==> config.mk <==
export PLATFORM = asap7
export DESIGN_NAME = dom1_skinny_rnd_ctrl
export DESIGN_NICKNAME = d
export VERILOG_FILES = /design/src/rtl/dom1_skinny_rnd_ctrl.sv
export SDC_FILE = /design/constraint.sdc
export NUM_CORES = 1
export LEC_CHECK = 0
export BUFFER_PORTS_ARGS = -buffer_cell BUFx4_ASAP7_75t_R
export CORE_MARGIN = 1.5
export CORE_UTILIZATION = 55
export CORNER = BC
export DETAILED_ROUTE_END_ITERATION = 8
export PLACE_DENSITY = 0.88
export SYNTH_ARGS = -nofsm -noshare
export SYNTH_HDL_FRONTEND = slang
export SYNTH_SLANG_ARGS = --single-unit
==> constraint.sdc <==
# times in ps, capacitances in fF
create_clock -name clk -period 390 [get_ports clk]
set_input_delay 19.5 -clock clk [delete_from_list [all_inputs] [get_ports clk]]
set_output_delay 19.5 -clock clk [all_outputs]
set_load 3 [all_outputs]
==> src/rtl/dom1_skinny_rnd_ctrl.sv <==
// Round controller for a DOM-1 masked Skinny core: 4 S-box phases + write-back per round, done 5*NR+1 cycles after start.
// Backpressure: with DOM1_RND_STALL_EN defined a phase waits for rnd_valid; otherwise randomness is consumed unconditionally.
module dom1_skinny_rnd_ctrl #(
  parameter int NR = 40
) (
  input  logic       clk,
  input  logic       rst,
  input  logic       start,
  input  logic       rnd_valid,
  output logic       rnd_ready,
  output logic [3:0] en,
  output logic       st_ld,
  output logic       st_we,
  output logic       tk_upd,
  output logic [5:0] rnd_cnt,
  output logic       busy,
  output logic       done
);

  typedef enum logic [2:0] {
    IDLE = 3'd0,
    P0   = 3'd1,
    P1   = 3'd2,
    P2   = 3'd3,
    P3   = 3'd4,
    WB   = 3'd5,
    DONE = 3'd6
  } state_t;

  localparam logic [5:0] LAST_RND = 6'(NR - 1);

  state_t state;
  logic   fire;

`ifdef DOM1_RND_STALL_EN
  assign fire = rnd_valid;
`else
  logic unused_rnd_valid;
  assign unused_rnd_valid = rnd_valid;
  assign fire = 1'b1;
`endif

  always_ff @(posedge clk or posedge rst) begin
    if (rst) begin
      state   <= IDLE;
      rnd_cnt <= 6'd0;
    end else begin
      case (state)
        IDLE: if (start) begin
          state   <= P0;
          rnd_cnt <= 6'd0;
        end
        P0: if (fire) state <= P1;
        P1: if (fire) state <= P2;
        P2: if (fire) state <= P3;
        P3: if (fire) state <= WB;
        WB: begin
          if (rnd_cnt == LAST_RND) begin
            state <= DONE;
          end else begin
            rnd_cnt <= rnd_cnt + 6'd1;
            state   <= P0;
          end
        end
        DONE:    state <= IDLE;
        default: state <= IDLE;
      endcase
    end
  end

  // Outputs decode the state directly; rst gating keeps st_ld low even if start is held through reset.
  always_comb begin
    en     = 4'b0000;
    st_ld  = 1'b0;
    st_we  = 1'b0;
    tk_upd = 1'b0;
    done   = 1'b0;
    busy   = 1'b0;
    if (!rst) begin
      busy = (state != IDLE);
      case (state)
        IDLE: st_ld = start;
        P0:   en = fire ? 4'b0001 : 4'b0000;
        P1:   en = fire ? 4'b0010 : 4'b0000;
        P2:   en = fire ? 4'b0100 : 4'b0000;
        P3:   en = fire ? 4'b1000 : 4'b0000;
        WB: begin
          st_we  = 1'b1;
          tk_upd = 1'b1;
        end
        DONE:    done = 1'b1;
        default: ;
      endcase
    end
  end

  // Exactly one phase is active in any Pk, so the word is consumed iff that phase fires.
  assign rnd_ready = |en;

endmodule

==> results.yml, run 1 <==
outcome:
  run_status: "finished, final reports clean"
sta:
  relSlewSlack_pct: 75.3
  final-setup-viol-count: 0
  min_period_ps: 221
  clock_skew_ps: 2.14
  setup_tns_ps: 0
  tightest_slew_ps: 78.9
  rsz0062_at_grt: "false"
  max_clock_freq_mhz: 4530
  hold_violations: 0
  finalCritPeriodShare_pct: 56.7
  maxSlewViolCount: 0
die:
  io_pins: 20
  die_h_um: 7.17
  die_w_um: 7.17
  initial_utilization_pct: 61.6
  dieArea_um2: 51.4
  rows: 14
  coreArea_um2: 15.5
yosys:
  synth_area_um2: 9.55
  synth_ff_type: "DFFASRHQNx1"
  synth_seq_area_share_pct: 35.7
  synth_warnings: 1
  synth.avg_cell_area_um2: 0.129
  synthCells: 74
  synth_seq_cells: 9
  ys_types: 28
  ys_async_sr_fraction_pct: 100
drt:
  ant_nets: 0
  drt_iter0_markers: 32
  post_drt_wl_per_cell_um: 1.56
  drt_pre_antenna_iters: 3
  wl_um: 198
  drc_errors: 0
  routed_via_density: 5.87
  vias: 745
final_layout:
  final-seq-area_um2: 3.41
  drive_gt1_share_pct: 41.4
  fillerInstances: 88
  diodes: 0
  nNetsFinal: 104
  multi_input_area_um2: 4.99
  area_growth_pct: 28.5
  mostFrequentLayoutCell: "BUFx4"
  final_cell_mix: "BUFx4, INVx1, DFFASRHQNx1, TIEHIx1, AND3x1"
worst_setup_path:
  critPathTopFamily: "flip-flops"
  critPathMaxStageDelay_ps: 65
  cp_cell_sequence: "INVx1, AND3x2, AND2x2, BUFx4"
  rr_endpoint: "rnd_cnt[1]$_DFFE_PP0P_"
  crit_arrival_ps: 201
  worstReg2RegStart: "state[0]$_DFFE_PP0P_"
  crit_fanout: 11
  cpMaxStageDelayCell: "DFFASRHQNx1"
  critPathRequiredTime_ps: 371
  r2r_slack_ps: 208
  crit_buf_inv: 2
  start_kind: "register"
  crit_path_end_kind: "output port"
  crit_type: "reg -> out"
  reg2reg_depth: 4
grt:
  grt_pass1_wl_um: 320
  grt_usage_pct: 5.02
  grt_pass1_vias: 688
  grt_max_degree: 15
  grt-ovfl-total: 0
placed_design:
  hpwl_um: 154
  io_buffers: 18
  place_congestion: 0.548
run:
  max-cap-violations: 0
power:
  ir_drop_mv: 3.89
  switchingPower_w: 0.0000951
  switching_share_pct: 44.4
  power.internal_w: 0.000119
  p_leak_nw: 6.46
  pwr_density_cell_nw_per_um2: 17400
  p_clk_share_pct: 12.1
  seqPwrFrac_pct: 33.5
  design_power_total_w: 0.000214
  p_comb_share_pct: 54.4
clock_tree:
  cts_hold_buf: 0
  cts_tree: "done"
  cts_buffers: 3
  clock_tree.root_cell: "BUFx2"
  cts_resized: 0
  insertion_delay_ps: 29
  path_clk_slew_ps: 14
  cts_setup_buffers: 0
  cts_num_sinks: 9
  htree_levels: 1
  clk_path_buf_depth: 2
hold_path:
  hp-class: "in -> async"
## Yosys cell counts (2+ instances only)
cell | count | area share, %
AND3x1 | 8 | 7.3
AND3x2 | 3 | 3.2
AND4x1 | 3 | 3.2
AO21x1 | 5 | 4.6
AOI21x1 | 2 | 2.4
BUFx6f | 2 | 3.1
DFFASRHQNx1 | 9 | 36
INVx1 | 11 | 5.0
NAND2x1 | 2 | 1.8
NOR2x1 | 2 | 1.8
OA211x2 | 3 | 3.7
OA21x2 | 5 | 5.3
OAI21x1 | 2 | 2.4
OR3x1 | 2 | 1.8
OR4x1 | 2 | 2.1
## stage by stage
stage | hold WS, ps | area, µm² | setup slack, ps | utilization, % | cells
floorplan | 21.0 | 9.90 | 234 | - | 82
global placement | 45.1 | 12.0 | 204 | 77.3 | 123
detailed placement | 45.0 | 12.0 | 204 | 77.3 | 123
CTS | 13.4 | 12.3 | 171 | 79.1 | 127
global route | 14.5 | 12.3 | 162 | 79.1 | 127
finish | 13.3 | 12.3 | 169 | 79.1 | 127
## per-layer routing
| metal | vias to the layer above | GRT usage [%] | part of all wire [%] | wire length [µm] |
|---|---|---|---|---|
| M4 | 9 | 3.55 | 12 | 23 |
| M5 | 0 | 1.43 | 2.0 | 4 |
| M7 | - | 0 | 0 | 0 |
| M1 | 293 | - | - | - |
| M3 | 42 | 9.70 | 50 | 99 |
| M6 | 0 | 0 | 0 | 0 |
| M2 | 401 | 9.91 | 36 | 72 |
## area by class of cell
| cell class | instances | area share (%) |
|---|---|---|
| tie cells | 9 | 3.21 |
| well taps | 28 | 6.65 |
| inverters | 12 | 4.39 |
| flip-flops and latches | 9 | 27.8 |
| multi-input cells | 47 | 40.6 |
| repair buffers | 18 | 15.0 |
| clock buffers | 4 | 2.38 |
## power by group through the flow
stage          Sequential [W]  Combinational [W]  Clock (W)
6_report            0.0000718           0.000116  0.0000259
5_1_grt             0.0000728           0.000121  0.0000277
4_1_cts             0.0000711           0.000116  0.0000261
3_5_place_dp        0.0000717           0.000116          0
3_3_place_gp        0.0000718           0.000114          0
2_1_floorplan       0.0000534           0.000116          0
## registers in the layout (all words and copies together), names as in the netlist
| register | flops |
|---|---|
| rnd_cnt | 6 |
| state | 3 |
## logic make-up (layout without fill, tap and decap cells)
logic type | count (synthesis) | in the layout | synth area share (%)
xor+xnor | 2 | 2 | 3.36
buf+inv | 17 | 34 | 11.6
compound gates | 18 | 18 | 20.0
simple gates | 27 | 27 | 28.9
other cells | 1 | 9 | 0.458
flops | 9 | 9 | 35.7
## how the worst max path moves through the flow
| stage | cells after the start | end | start | slack [ps] |
|---|---|---|---|---|
| 2_1_floorplan | 5 | tk_upd | state[2]$_DFFE_PP0P_ | 234 |
| 3_3_place_gp | 4 | st_we | state[0]$_DFFE_PP0P_ | 204 |
| 3_5_place_dp | 4 | st_we | state[0]$_DFFE_PP0P_ | 204 |
| 4_1_cts | 4 | st_we | state[0]$_DFFE_PP0P_ | 171 |
| 5_1_grt | 4 | tk_upd | state[0]$_DFFE_PP0P_ | 162 |
| 6_report | 4 | tk_upd | state[0]$_DFFE_PP0P_ | 169 |
Power figures use the tool's default switching activity.
==> run 2: changes to the inputs <==
--- a/config.mk
+++ b/config.mk
@@ -7,10 +7,10 @@
 export LEC_CHECK = 0
 export BUFFER_PORTS_ARGS = -buffer_cell BUFx4_ASAP7_75t_R
 export CORE_MARGIN = 1.5
-export CORE_UTILIZATION = 55
+export CORE_UTILIZATION = 52
 export CORNER = BC
 export DETAILED_ROUTE_END_ITERATION = 8
-export PLACE_DENSITY = 0.88
+export PLACE_DENSITY = 0.85
 export SYNTH_ARGS = -nofsm -noshare
 export SYNTH_HDL_FRONTEND = slang
 export SYNTH_SLANG_ARGS = --single-unit
==> constraint.sdc (replaced) <==
# times in ps, capacitances in fF
create_clock -name clk -period 210 [get_ports clk]
set_input_delay 10.5 -clock clk [delete_from_list [all_inputs] [get_ports clk]]
set_output_delay 10.5 -clock clk [all_outputs]
set_load 3 [all_outputs]
==> results.yml, run 2 (synthesized netlist as in run 1, its figures left out) <==
drt:
  ant_nets: 0
  vias: 771
  drt_iter0_markers: 39
  wl_um: 187
  routed_via_density: 5.89
  drc_errors: 0
  drt_pre_antenna_iters: 2
  post_drt_wl_per_cell_um: 1.43
clock_tree:
  htree_levels: 1
  path_clk_slew_ps: 14
  cts_hold_buf: 0
  clock_tree.root_cell: "BUFx2"
  cts_setup_buffers: 0
  insertion_delay_ps: 29
  cts_num_sinks: 9
  cts_tree: "done"
  clk_path_buf_depth: 2
  cts_resized: 0
  cts_buffers: 3
grt:
  use_m3_pct: 9.26
  grt_max_degree: 15
  grt_pass1_wl_um: 308
  grt_util_m4_pct: 2.11
  m2_usage_pct: 8.92
  grt_pass1_vias: 696
  grt_usage_pct: 4.67
  globalRoute.busiestLayer: "M3"
  grt-ovfl-total: 0
final_layout:
  mostFrequentLayoutCell: "BUFx4"
  nNetsFinal: 106
  area_growth_pct: 31.0
  diodes: 0
  largest_register_ffs: 6
  drive_gt1_share_pct: 42.6
  final_cell_mix: "BUFx4, INVx1, DFFASRHQNx1, TIEHIx1, AND3x1"
  top_register: "rnd_cnt"
  final-seq-area_um2: 3.41
  multi_input_area_um2: 4.99
  fillerInstances: 107
  reg_top3: "rnd_cnt: 6 flops, state: 3 flops"
power:
  pwr_density_cell_nw_per_um2: 32300
  p_leak_nw: 6.64
  ir_drop_mv: 9.89
  design_power_total_w: 0.000404
sta:
  hold_violations: 0
  relSlewSlack_pct: 76.2
  max_clock_freq_mhz: 5290
  setup_tns_ps: 0
  rsz0062_at_grt: "false"
  min_period_ps: 189
  final-setup-viol-count: 0
  finalCritPeriodShare_pct: 90.0
  maxSlewViolCount: 0
  tightest_slew_ps: 76.2
  clock_skew_ps: 1.47
worst_setup_path:
  crit_path_end_kind: "output port"
  r2r_slack_ps: 39
  worstReg2RegStart: "state[1]$_DFFE_PP0P_"
  startpoint: "state[2]$_DFFE_PP0P_"
  start_kind: "register"
  crit_arrival_ps: 179
  crit_type: "reg -> out"
  critPathRequiredTime_ps: 200
  crit_fanout: 7
placed_design:
  hpwl_um: 149
  place_congestion: 0.517
  io_buffers: 18
run:
  max-cap-violations: 0
die:
  die_w_um: 7.29
  coreArea_um2: 17.3
  io_pins: 20
  rows: 15
  dieArea_um2: 53.1
  die_h_um: 7.29
  initial_utilization_pct: 55.3
outcome:
  run_status: "finished, final reports clean"
hold_path:
  hp-class: "in -> async"
## run 2: changes by cell type in the layout (fill, tap and decap cells not counted)
| cell | delta |
|---|---|
| BUFx3 | +2 |
## run 2: cell type report
| type | count | share of cell area, % |
|---|---|---|
| Multi-Input combinational cell | 47 | 39.9 |
| Sequential cell | 9 | 27.3 |
| Timing Repair Buffer | 20 | 16.1 |
| Tap cell | 30 | 6.99 |
| Inverter | 12 | 4.31 |
| Tie cell | 9 | 3.15 |
| Clock buffer | 4 | 2.33 |
## run 2: layer usage
layer	vias up	routed length [µm]
M7	-	0
M2	402	60
M6	0	0
M4	19	16
M1	297	-
M3	53	97
M5	0	12
## run 2: final timing paths
check / to / depth (start not counted)
worst max-delay path: tk_upd / 4
worst min-delay path: rnd_cnt[1]$_DFFE_PP0P_ / 2
worst max register to register: rnd_cnt[2]$_DFFE_PP0P_ / 4
worst min register to register: rnd_cnt[3]$_DFFE_PP0P_ / 1
max in group asynchronous: rnd_cnt[5]$_DFFE_PP0P_ / 2
min in group clk: rnd_cnt[1]$_DFFE_PP0P_ / 3
## run 2: critical path, cell delays in order, from the launching register on
cell	delay (ps)
DFFASRHQNx1	57
INVx2	18
AND3x2	34
AND2x2	20
BUFx4	19
## run 2: metrics by stage
stage          cell area, µm²  setup WS, ps  std cells  utilization [%]  hold slack, ps
3_3_place_gp             12.2          43.6        127             70.7            35.1
3_5_place_dp             12.2          42.7        127             70.7            35.6
4_1_cts                  12.5          21.4        131             72.4            4.39
6_report                 12.5          21.0        131             72.4            3.55
2_1_floorplan            9.90          58.3         82                -            12.0
5_1_grt                  12.5          15.9        131             72.4            4.52
## run 2: power breakdown
part	internal (W)	switching [W]
Sequential	0.0000802	0.0000407
Clock	0.0000252	0.0000237
Combinational	0.000123	0.000111
Total	0.000228	0.000176
==> run 3: changes to the inputs <==
--- a/config.mk
+++ b/config.mk
@@ -7,10 +7,10 @@
 export LEC_CHECK = 0
 export BUFFER_PORTS_ARGS = -buffer_cell BUFx4_ASAP7_75t_R
 export CORE_MARGIN = 1.5
-export CORE_UTILIZATION = 52
+export CORE_UTILIZATION = 47
 export CORNER = BC
 export DETAILED_ROUTE_END_ITERATION = 8
-export PLACE_DENSITY = 0.85
+export PLACE_DENSITY = 0.81
 export SYNTH_ARGS = -nofsm -noshare
 export SYNTH_HDL_FRONTEND = slang
 export SYNTH_SLANG_ARGS = --single-unit
==> constraint.sdc (replaced) <==
# times in ps, capacitances in fF
create_clock -name clk -period 160 [get_ports clk]
set_input_delay 8 -clock clk [delete_from_list [all_inputs] [get_ports clk]]
set_output_delay 8 -clock clk [all_outputs]
set_load 3 [all_outputs]
==> results.yml, run 3 (synthesized netlist as in run 1, its figures left out) <==
die:
  rows: 16
  die_w_um: 7.51
  io_pins: 20
  coreArea_um2: 19.4
  dieArea_um2: 56.4
  initial_utilization_pct: 49.3
  die_h_um: 7.51
final_layout:
  nNetsFinal: 120
  reg_top3: "rnd_cnt: 6 flops, state: 3 flops"
  diodes: 0
  postLayoutCoreUtil_pct: 74.7
  largest_register_ffs: 6
  area_growth_pct: 51.4
  stdcell_area_um2: 14.5
  final_cell_mix: "BUFx3, INVx1, BUFx4"
  drive_gt1_share_pct: 51.3
  top_register: "rnd_cnt"
  mostFrequentLayoutCell: "BUFx3"
placed_design:
  dpl-instance-area_um2: 13.1
  place_ws_ps: 7.42
  hpwl_um: 170
  io_buffers: 18
  place_congestion: 0.489
sta:
  hold-worst-slack_ps: 5.84
  tightest_slew_ps: 56.8
  final-setup-viol-count: 6
  hold_violations: 0
  max_clock_freq_mhz: 5860
  setup_slack_ps: -10.8
  min_period_ps: 171
  setup_tns_ps: -27.6
  finalCritPeriodShare_pct: 107
  clock_skew_ps: 1.78
  rsz0062_at_grt: "true"
  relSlewSlack_pct: 82.3
  maxSlewViolCount: 0
grt:
  grt_pass1_vias: 803
  grt-ovfl-total: 0
  grt_usage_pct: 4.86
  grt_max_degree: 11
  grt_pass1_wl_um: 363
outcome:
  violations: "setup timing"
  run_status: "finished, violations left"
clock_tree:
  path_clk_slew_ps: 15
  cts_num_sinks: 9
  clock_tree.root_cell: "BUFx2"
  insertion_delay_ps: 29
  htree_levels: 1
  cts_buffers: 3
  cts_tree: "done"
  clk_path_buf_depth: 2
worst_setup_path:
  crit_type: "reg -> out"
  crit_path_end_kind: "output port"
  crit_buf_inv: 3
  crit_fanout: 5
  critPathRequiredTime_ps: 152
  crit_arrival_ps: 163
  cpMostUsedCell: "BUFx6f"
  critPathMaxStageDelay_ps: 56
  start_kind: "register"
  critPathTopFamily: "flip-flops"
  cpMaxStageDelayCell: "DFFASRHQNx1"
  cp_cell_sequence: "INVx2, BUFx6f, AND3x1, OA21x2, BUFx6f"
power:
  ir_drop_mv: 13.8
  p_leak_nw: 8.77
  pwr_density_cell_nw_per_um2: 46000
drt:
  wl_um: 217
  drc_errors: 0
  routed_via_density: 5.81
  wl_m2_um: 76
  drt_pre_antenna_iters: 2
  drt_iter0_markers: 30
  ant_nets: 0
  vias: 854
  dr_wl_m3_um: 110
  post_drt_wl_per_cell_um: 1.48
  dr_wl_m4_um: 19
run:
  max-cap-violations: 0
hold_path:
  hp-class: "in -> reg"
==> run 3: cell count changes in the layout (fill, tap and decap cells not counted) <==
| cell | previous run | this run |
|---|---|---|
| BUFx4f | 0 | 6 |
| BUFx6f | 0 | 4 |
| AND2x4 | 0 | 1 |
| AND3x4 | 0 | 1 |
| BUFx3 | 2 | 13 |
| INVx1 | 11 | 10 |
| BUFx12 | 0 | 1 |
| NOR2x1 | 2 | 1 |
| INVx2 | 1 | 2 |
| BUFx4 | 18 | 10 |
| AND3x2 | 3 | 2 |
| NOR2x2 | 1 | 2 |
| AND2x2 | 1 | 0 |
==> run 3: report_power, final <==
part	leakage [nW]	total [W]	switching, W	internal, W
Combinational	7.46	0.000423	0.000195	0.000228
Sequential	0.950	0.000141	0.0000358	0.000105
Clock	0.359	0.000101	0.0000337	0.0000669
==> run 3: path summary, 6_finish.rpt <==
kind / startpoint / slack (ps) / end / cells after the start
worst max register to register: state[2]$_DFFE_PP0P_ / 1 / rnd_cnt[5]$_DFFE_PP0P_ / 5
worst min-delay path: start / 6 / rnd_cnt[1]$_DFFE_PP0P_ / 3
max in group asynchronous: rst / 108 / rnd_cnt[3]$_DFFE_PP0P_ / 4
min in group asynchronous: rst / 8 / state[1]$_DFFE_PP0P_ / 3
worst max-delay path: state[2]$_DFFE_PP0P_ / -11 / rnd_ready / 5
worst min register to register: rnd_cnt[3]$_DFFE_PP0P_ / 58 / rnd_cnt[3]$_DFFE_PP0P_ / 2
==> run 3: timing repair <==
item                       in CTS  in global routing
gates resized for setup        11                  6
hold endpoints to repair        4                  0
hold buffers                    1                  0
pin swaps                       1                  3
setup endpoints to repair       9                 10
setup buffers                   3                  1
==> run 3: area by class of cell <==
type | instances | area (µm²)
fill | 94 | 4.90
inverter | 12 | 0.554
timing repair buffer | 34 | 3.51
tie | 9 | 0.394
sequential | 9 | 3.41
multi-input combinational | 47 | 5.21
tap | 32 | 0.933
clock buffer | 4 | 0.452
==> run 3: metrics by stage <==
step           total power (W)  instances
6_report              0.000665        147
5_1_grt               0.000686        147
4_1_cts               0.000651        146
3_5_place_dp          0.000517        138
3_3_place_gp          0.000510        138
2_1_floorplan         0.000412         82
==> run 3: per-layer routing <==
metal / GRT usage (%) / part of all wire, %
M2: 10.0 / 35
M5: 2.06 / 4.6
M4: 1.67 / 8.8
M7: 0 / 0
M3: 9.79 / 51
M6: 0 / 0
==> run 3: worst register-to-register path: stages (launching register included) <==
cell and delay, ps:
DFFASRHQNx1 56, INVx2 15, AND3x4 22, BUFx3 17, AND4x1 23, OR3x1 12
